**src/rtl/decoder_3_8_seq_pkg.sv**
```systemverilog
// decoder_3_8_seq_pkg: shared state encoding and widths for the sequenced 3-to-8 decoder.
package decoder_3_8_seq_pkg;
   localparam int ONEHOT_W = 8;
   localparam int IDX_W = 3;
   typedef enum logic [1:0] {
      IDLE  = 2'd0,
      DRIVE = 2'd1,
      GAP   = 2'd2
   } state_t;
endpackage

```
**src/rtl/decoder_3_8_seq_if.sv**
```systemverilog
// decoder_3_8_seq_if: index handshake in, one-hot pulse out.
interface decoder_3_8_seq_if;
   import decoder_3_8_seq_pkg::*;
   logic en;
   logic v_in;
   logic [IDX_W-1:0] in;
   logic rdy;
   logic [ONEHOT_W-1:0] out;
   logic v_out;
   logic done;
   modport master (output en, v_in, in, input rdy, out, v_out, done);
   modport slave (input en, v_in, in, output rdy, out, v_out, done);
endinterface

```
**src/rtl/decoder_3_8_seq_dec.sv**
```systemverilog
// dec_3_8_comb: pure combinational 3-to-8 one-hot decode.
module dec_3_8_comb
   import decoder_3_8_seq_pkg::*;
(
   input  logic [IDX_W-1:0]    idx,
   output logic [ONEHOT_W-1:0] onehot
);
   assign onehot = ONEHOT_W'(1) << idx;
endmodule

```
**src/rtl/decoder_3_8_seq.sv**
```systemverilog
// decoder_3_8_seq: accepts an index, drives its one-hot line for HOLD_CYCLES, then idles GAP_CYCLES.
module decoder_3_8_seq
   import decoder_3_8_seq_pkg::*;
#(
   parameter int HOLD_CYCLES = 4,
   parameter int GAP_CYCLES  = 1
) (
   input logic clk,
   input logic rst,
   decoder_3_8_seq_if.slave bus
);
   localparam int MAX_C = (HOLD_CYCLES > GAP_CYCLES) ? HOLD_CYCLES : GAP_CYCLES;
   localparam int CW = ($clog2(MAX_C + 1) < 1) ? 1 : $clog2(MAX_C + 1);
   localparam logic [CW-1:0] HOLD_LD = CW'(HOLD_CYCLES - 1);
   localparam logic [CW-1:0] GAP_LD = CW'((GAP_CYCLES > 0) ? GAP_CYCLES - 1 : 0);
   state_t state, nxt;
   logic [CW-1:0] cnt, cnt_n;
   logic [IDX_W-1:0] code, code_n;
   logic [ONEHOT_W-1:0] dec_out;
   logic done_n;
   dec_3_8_comb u_dec (.idx(code_n), .onehot(dec_out));
   assign bus.rdy = bus.en && (state == IDLE);
   always_ff @(posedge clk or posedge rst) begin
      if (rst) begin
         state <= IDLE;
         cnt <= '0;
         code <= '0;
         bus.out <= '0;
         bus.v_out <= 1'b0;
         bus.done <= 1'b0;
      end else begin
         state <= nxt;
         cnt <= cnt_n;
         code <= code_n;
         bus.out <= (nxt == DRIVE) ? dec_out : '0;
         bus.v_out <= (nxt == DRIVE);
         bus.done <= done_n;
      end
   end
   // Outputs are registered from the next state, so out follows the accept edge by one cycle.
   always_comb begin
      nxt = state;
      cnt_n = cnt;
      code_n = code;
      done_n = 1'b0;
      if (!bus.en) begin
         nxt = IDLE;
         cnt_n = '0;
      end else begin
         case (state)
            IDLE: if (bus.v_in) begin
               nxt = DRIVE;
               cnt_n = HOLD_LD;
               code_n = bus.in;
            end
            DRIVE: if (cnt == '0) begin
               done_n = 1'b1;
               nxt = (GAP_CYCLES > 0) ? GAP : IDLE;
               cnt_n = (GAP_CYCLES > 0) ? GAP_LD : '0;
            end else begin
               cnt_n = cnt - 1'b1;
            end
            GAP: if (cnt == '0) begin
               nxt = IDLE;
            end else begin
               cnt_n = cnt - 1'b1;
            end
            default: nxt = IDLE;
         endcase
      end
   end
endmodule

```
**src/flat_wrapper.sv**
```systemverilog
// flat-port wrapper written by rule: the top's interface ports become plain ports
module decoder_3_8_seq_flat import decoder_3_8_seq_pkg::*;
#(
   parameter int HOLD_CYCLES = 4,
   parameter int GAP_CYCLES  = 1
)
  (clk, rst, bus_en, bus_v_in, bus_in, bus_rdy, bus_out, bus_v_out, bus_done);
  decoder_3_8_seq_if bus_i ();
  input logic clk;
  input logic rst;
  input wire logic [$bits(bus_i.en)-1:0] bus_en;
  input wire logic [$bits(bus_i.v_in)-1:0] bus_v_in;
  input wire logic [$bits(bus_i.in)-1:0] bus_in;
  output wire logic [$bits(bus_i.rdy)-1:0] bus_rdy;
  output wire logic [$bits(bus_i.out)-1:0] bus_out;
  output wire logic [$bits(bus_i.v_out)-1:0] bus_v_out;
  output wire logic [$bits(bus_i.done)-1:0] bus_done;
  assign bus_i.en = bus_en;
  assign bus_i.v_in = bus_v_in;
  assign bus_i.in = bus_in;
  assign bus_rdy = bus_i.rdy;
  assign bus_out = bus_i.out;
  assign bus_v_out = bus_i.v_out;
  assign bus_done = bus_i.done;
  decoder_3_8_seq #(.HOLD_CYCLES(HOLD_CYCLES), .GAP_CYCLES(GAP_CYCLES)) u_core (.clk(clk), .rst(rst), .bus(bus_i));
endmodule
```
**config.mk**
```make
export PLATFORM = ihp-sg13g2
export DESIGN_NAME = decoder_3_8_seq_flat
export DESIGN_NICKNAME = d
export VERILOG_FILES = /design/src/rtl/decoder_3_8_seq_pkg.sv /design/src/rtl/decoder_3_8_seq_if.sv /design/src/rtl/decoder_3_8_seq_dec.sv /design/src/rtl/decoder_3_8_seq.sv /design/src/flat_wrapper.sv
export SDC_FILE = /design/constraint.sdc
export NUM_CORES = 1
export LEC_CHECK = 0
export BUFFER_PORTS_ARGS = -buffer_cell sg13g2_buf_2
export CORE_MARGIN = 17
export CORE_UTILIZATION = 35
export DETAILED_ROUTE_END_ITERATION = 10
export HOLD_SLACK_MARGIN = 0.06
export PLACE_DENSITY = 0.57
export SYNTH_ARGS = -nofsm -noshare
export SYNTH_HDL_FRONTEND = slang
export SYNTH_SLANG_ARGS = --single-unit
```
**constraint.sdc**
```tcl
create_clock -name clk -period 1.1 [get_ports clk]
set_input_delay 0 -clock clk [delete_from_list [all_inputs] [get_ports clk]]
set_output_delay 0 -clock clk [all_outputs]
set_load 0.02 [all_outputs]
```
==> Yosys cells after proc, flatten, opt, wreduce, memory -nomap -nowiden <==
Index checks and enable logic that the tools add are counted.
{ "totals": {"ff_bits": 18, "inputBits": 7, "out_inout_bits": 11} }
{ "classes": {"shifts": 1, "add_sub_neg": 1, "muxes": 17, "eq_ne": 6, "reduce_logical": 4} }
{ "op_table": {"columns": ["operator", "n"], "rows": [
  ["$mux W3", 7],
  ["$pmux W3 S3", 1],
  ["$mux W2", 4],
  ["$mux W8", 1],
  ["$shl A1 B3 Y8 const A", 1],
  ["$ne A3 B3 Y1 const B", 2],
  ["$pmux W2 S3", 1],
  ["$eq A2 B1 Y1 const B", 2],
  ["$ne A4 B1 Y1 const B", 1],
  ["$logic_not A3 Y1", 1],
  ["$mux W1", 3],
  ["$reduce_and A3 Y1", 1],
  ["$sub A3 B1 Y3 const B", 1],
  ["$eq A2 B2 Y1 const B", 1],
  ["$logic_not A2 Y1", 1],
  ["$logic_and A1 B1 Y1", 1]
]} }

==> Logic depth before layout (Yosys ltp) <==
{ "depth": {"ltp_word": 6, "mapped_depth": 5} }

==> Modules after synthesis <==
From an unflattened synthesis, not the netlist that was laid out.
{ "hier_totals": {"hier_cells": 77, "area_unflattened_um2": 1406.2} }
{ "by_module_without_submodules": {"columns": ["mod", "cells_each", "seq_area_each_um2", "n_inst", "area_per_inst_um2"], "rows": [
  ["decoder_3_8_seq", 65, 832.8, 1, 1299.1],
  ["dec_3_8_comb", 12, 0.0, 1, 107.0]
]} }

==> Worst setup path after synthesis <==
No wires, ideal clock.
{ "synth_timing": {"path_kind": "register to register", "startpoint": "reg u_core.state[0]", "endpoint": "reg u_core.bus.out[6] (netlist name)", "t_arrival_ps": 783, "required_ps": 970, "path_stages_with_launch": 5, "setup_time_ps": 130, "period_less_slack_ps": 913, "path_slack_ps": 187, "cell_sequence": "dfrbpq_1 nand2b_2 nor3_2 a22oi_1 o21ai_1"} }
{ "synth_between": {"elab_chain_len": 5} }
{ "synth_rtl": {"columns": ["item", "line_no", "text"], "rows": [
  ["from (decl)", "decoder_3_8_seq.sv:16", "state_t state, nxt;"],
  ["from (signal assigned)", "decoder_3_8_seq.sv:32", "state <= nxt;"],
  ["$eq A2 B2 Y1 (tied with other cells)", "decoder_3_8_seq.sv:50", "case (state)"],
  ["$pmux W2 S3 / $mux W3 (equally long branches)", "decoder_3_8_seq.sv:50", null],
  ["$mux W2 / $mux W3 (equally long branches)", "decoder_3_8_seq.sv:46", "if (!bus.en) begin"],
  ["$eq A2 B1 Y1 / $shl A1 B3 Y8 (equally long branches)", "decoder_3_8_seq.sv:35, decoder_3_8_seq_dec.sv:8", null],
  ["$mux W8 *", "decoder_3_8_seq.sv:35", "bus.out <= (nxt == DRIVE) ? dec_out : '0;"]
]} }
Mark *: on every way between the ends. The rest lies on a longest branch, timed or not.
A chain may end at the register's enable or synchronous reset.

==> Worst setup path after layout <==
{ "layout_timing": {"startpoint": "reg u_core.state[0]", "endpoint": "reg u_core.bus.out[3] (netlist name)"} }
{ "layout_between": {"elab_chain_len": 5} }
{ "layout_rtl": {"columns": ["item", "line_no"], "rows": [
  ["$eq A2 B2 Y1 (tied with other cells)", "decoder_3_8_seq.sv:50"],
  ["$pmux W2 S3 / $mux W3 (equally long branches)", "decoder_3_8_seq.sv:50"],
  ["$mux W2 / $mux W3 (equally long branches)", "decoder_3_8_seq.sv:46"],
  ["$eq A2 B1 Y1 / $shl A1 B3 Y8 (equally long branches)", "decoder_3_8_seq.sv:35, decoder_3_8_seq_dec.sv:8"],
  ["$mux W8 *", "decoder_3_8_seq.sv:35"]
]} }
Marks and branches as above.

==> run_results.csv <==
group,metric,value,unit
yosys,synthSimpleGateAreaFrac,27.19,%
routing,wire_per_inst,20.81,um
global_routing,grt_start_max_net_pins,9,
yosys,synth-seq-cells,17,
routing,num_vias,763,
yosys,synth_top_flop_cell,"dfrbpq_1",
clocking,clock-sinks,17,
clocking,cts_resized,0,
yosys,synthMuxAreaShare,2.304,%
cells_and_area,drive_gt1_share,22.90,%
routing,ant_nets,0,
yosys,ys_seq_area_share,52.88,%
placed_design,dp_hpwl,2044,um
yosys,syn_inst,97,
cells_and_area,n_antenna_cell,0,
worst_hold_path,worstHoldStart,"bus_v_in",
global_routing,overflow,0,
setup_path,critPathMaxFanout,8,
timing,worst_pin_slew,219.5,ps
setup_path,reg2reg_slack,120,ps
timing,tns,0,ps
floorplan,die_y,101.1,um
routing,drc,0,
worst_hold_path,hold_class,"in -> reg",
routing,drt-pass1-iter-count,4,
yosys,synth_area,0.001575,mm2
yosys,synth_comb_area_leader,"simple AND/OR/NAND/NOR gates",
clocking,h-tree-depth,2,
yosys,synth_cell_types,25,
yosys,synth.avg_cell_area,16.24,um2
timing,rsz0062_at_grt,"no",
setup_path,endpoint_kind,"register",
power_and_ir_drop,power_density,740.7,mW/mm2
placed_design,gp_congestion,0.4517,
timing,fin_skew,12.26,ps
global_routing,grt_pass1_vias,775,
timing,drv_slew,0,
timing,period_share,89.26,%
clocking,path_clk_slew,60,ps
yosys,syn-num-nets,104,
setup_path,critPathArrivalTime,1030,ps
cells_and_area,area_delta_synth_final,20.16,%
cells_and_area,fin_area,0.001892,mm2
floorplan,nWellTaps,0,
floorplan,die_area,0.01022,mm2
setup_path,worstRegToRegCells,5,
floorplan,initial_utilization,36.73,%
clocking,postCtsSetupRepairBufs,0,
timing,maxSlewHeadroom,91.24,%
floorplan,core_area,0.004287,mm2
setup_path,r2r-end,"u_core.bus.out[3]",
timing,finalSetupViolCount,0,
clocking,cts_tree,"built",
clocking,cts_made_buffers,5,
placed_design,io_buffers,17,
clocking,clk_latency,190,ps
power_and_ir_drop,power.leakage,156.1,nW
run_status,status,"finished, final reports clean",
placed_design,dpl-instance-area,0.001749,mm2
floorplan,ioPinCount,18,
floorplan,rows,17,
global_routing,antenna_found_initial,0,
routing,wirelength,2726,um
setup_path,crit_path_start_kind,"register",
setup_path,worstSetupPathType,"reg -> reg",
timing,hold_violations,0,
timing,clock.fmax,1018,MHz
yosys,yosys_warnings,1,
clocking,clk_path_buf_depth,2,
clocking,cts_root_buffer,"buf_2",
yosys,synth_compound_area_share,13.01,%
global_routing,track_usage,4.162,%
run,max_cap_violations,0,
yosys,synth_xor_area_share,0,%
routing,drtIter0Drc,20,
timing,min_period,981.9,ps
timing,drv_fanout,0,
global_routing,grt_pass1_wl,4636,um
floorplan,die_w,101.1,um
power_and_ir_drop,ir_worst_vdd,3.839,mV
setup_path,worstPathRequired,1150,ps
cells_and_area,fin_nets,137,
setup_path,timing.rr.start,"u_core.state[0]",
routing,viasPerCell,5.824,
setup_path,crit_start,"u_core.state[0]",
worst_hold_path,worst_hold_path.endpoint,"u_core.bus.out[4]",
worst_hold_path,worstHoldPathCells,5,
synth_stat cells, types with 2 or more instances:
| library cell | n | area share, % |
|---|---|---|
| nor2_1 | 4 | 1.8 |
| nand2_1 | 11 | 5.1 |
| nor2b_1 | 4 | 2.3 |
| dfrbpq_1 | 17 | 53 |
| inv_1 | 9 | 3.1 |
| nor3_1 | 5 | 2.9 |
| nand2b_2 | 2 | 1.8 |
| o21ai_1 | 13 | 7.5 |
| nand4_1 | 2 | 1.4 |
| mux2_1 | 2 | 2.3 |
| nand3_1 | 6 | 3.5 |
| a22oi_1 | 3 | 2.1 |
| a21oi_1 | 6 | 3.5 |
| and2_1 | 2 | 1.2 |
through the flow:
stage                     utilization, %  instances  setup WS [ps]  hold WS, ps  total power, mW
after detailed placement           40.80        118          159.4        200.6            1.160
after floorplan                        -         97          187.0        93.77            1.096
after global routing               44.14        131          1.249        110.6            1.471
after CTS                          44.14        131          124.4        104.4            1.410
after global placement             40.80        118          163.9        202.5            1.160
final                              44.14        131          118.1        109.5            1.402
layout by cell type, fill, tap and decap left out:
| master | n |
|---|---|
| buf_2 | 22 |
| dfrbpq_1 | 17 |
| o21ai_1 | 13 |
| inv_1 | 12 |
| nand2_1 | 11 |
| a21oi_1 | 6 |
| nand3_1 | 6 |
| buf_1 | 6 |
| nor3_1 | 5 |
| dlygate4sd3_1 | 5 |
| nor2b_1 | 4 |
| nor2_1 | 4 |
| a22oi_1 | 3 |
| nand2b_2 | 2 |
| mux2_1 | 2 |
| nand4_1 | 2 |
| and2_1 | 2 |
| nor2_2 | 1 |
| or2_1 | 1 |
| nor2b_2 | 1 |
| nand2_2 | 1 |
| nor3_2 | 1 |
| nand2b_1 | 1 |
| or4_2 | 1 |
| and4_1 | 1 |
| or3_2 | 1 |
worst max path at each step:
stage,to,depth (start not counted),slack (ps)
5_1_grt,u_core.bus.out[5],6,1
4_1_cts,u_core.bus.out[3],5,120
3_3_place_gp,u_core.cnt[1],5,160
3_5_place_dp,u_core.bus.out[3],5,160
2_1_floorplan,u_core.bus.out[6],4,190
6_report,u_core.bus.out[3],5,120
area by class of cell:
cell class	count	area (um2)
Timing Repair Buffer	28	279.4
Clock inverter	3	16.33
Sequential cell	17	832.8
Inverter	9	48.99
Clock buffer	5	45.36
Multi-Input combinational cell	69	669.5
Fill cell	274	2395
registers in the layout, indices dropped and copies added (netlist names):
name,count
u_core.bus.done,1
u_core.bus.out,8
u_core.cnt,3
u_core.code,3
u_core.state,2
metal layers:
layer	global-route usage, %	share of wire [%]	wire length (um)
Metal2	11.48	56	1533
Metal3	5.945	42	1153
Metal4	0	1.5	40
Metal5	0	0	0
timing repair:
| action | 4_1_cts | 5_1_grt |
|---|---|---|
| setup endpoints to repair | 0 | 0 |
| endpoints found under the hold margin | 15 | 0 |
| hold buffers | 5 | 0 |
cell families (layout without fill, tap and decap cells):
family | count (synthesis) | in the layout
buf+inv | 11 | 45
flops | 17 | 17
mux | 2 | 2
simple gates | 45 | 45
compound gates | 22 | 22
critical path, stage by stage (launching register included):
cell,delay [ps]
dfrbpq_1,200
buf_1,140
nor2b_1,130
nand2_2,110
mux2_1,160
o21ai_1,110
report_power, final:
part | switching [mW] | internal, mW
clock network | 0.145 | 0.0985
logic | 0.124 | 0.101
registers | 0.0282 | 0.905
total | 0.297 | 1.10
(Power assumes the default switching activity.)
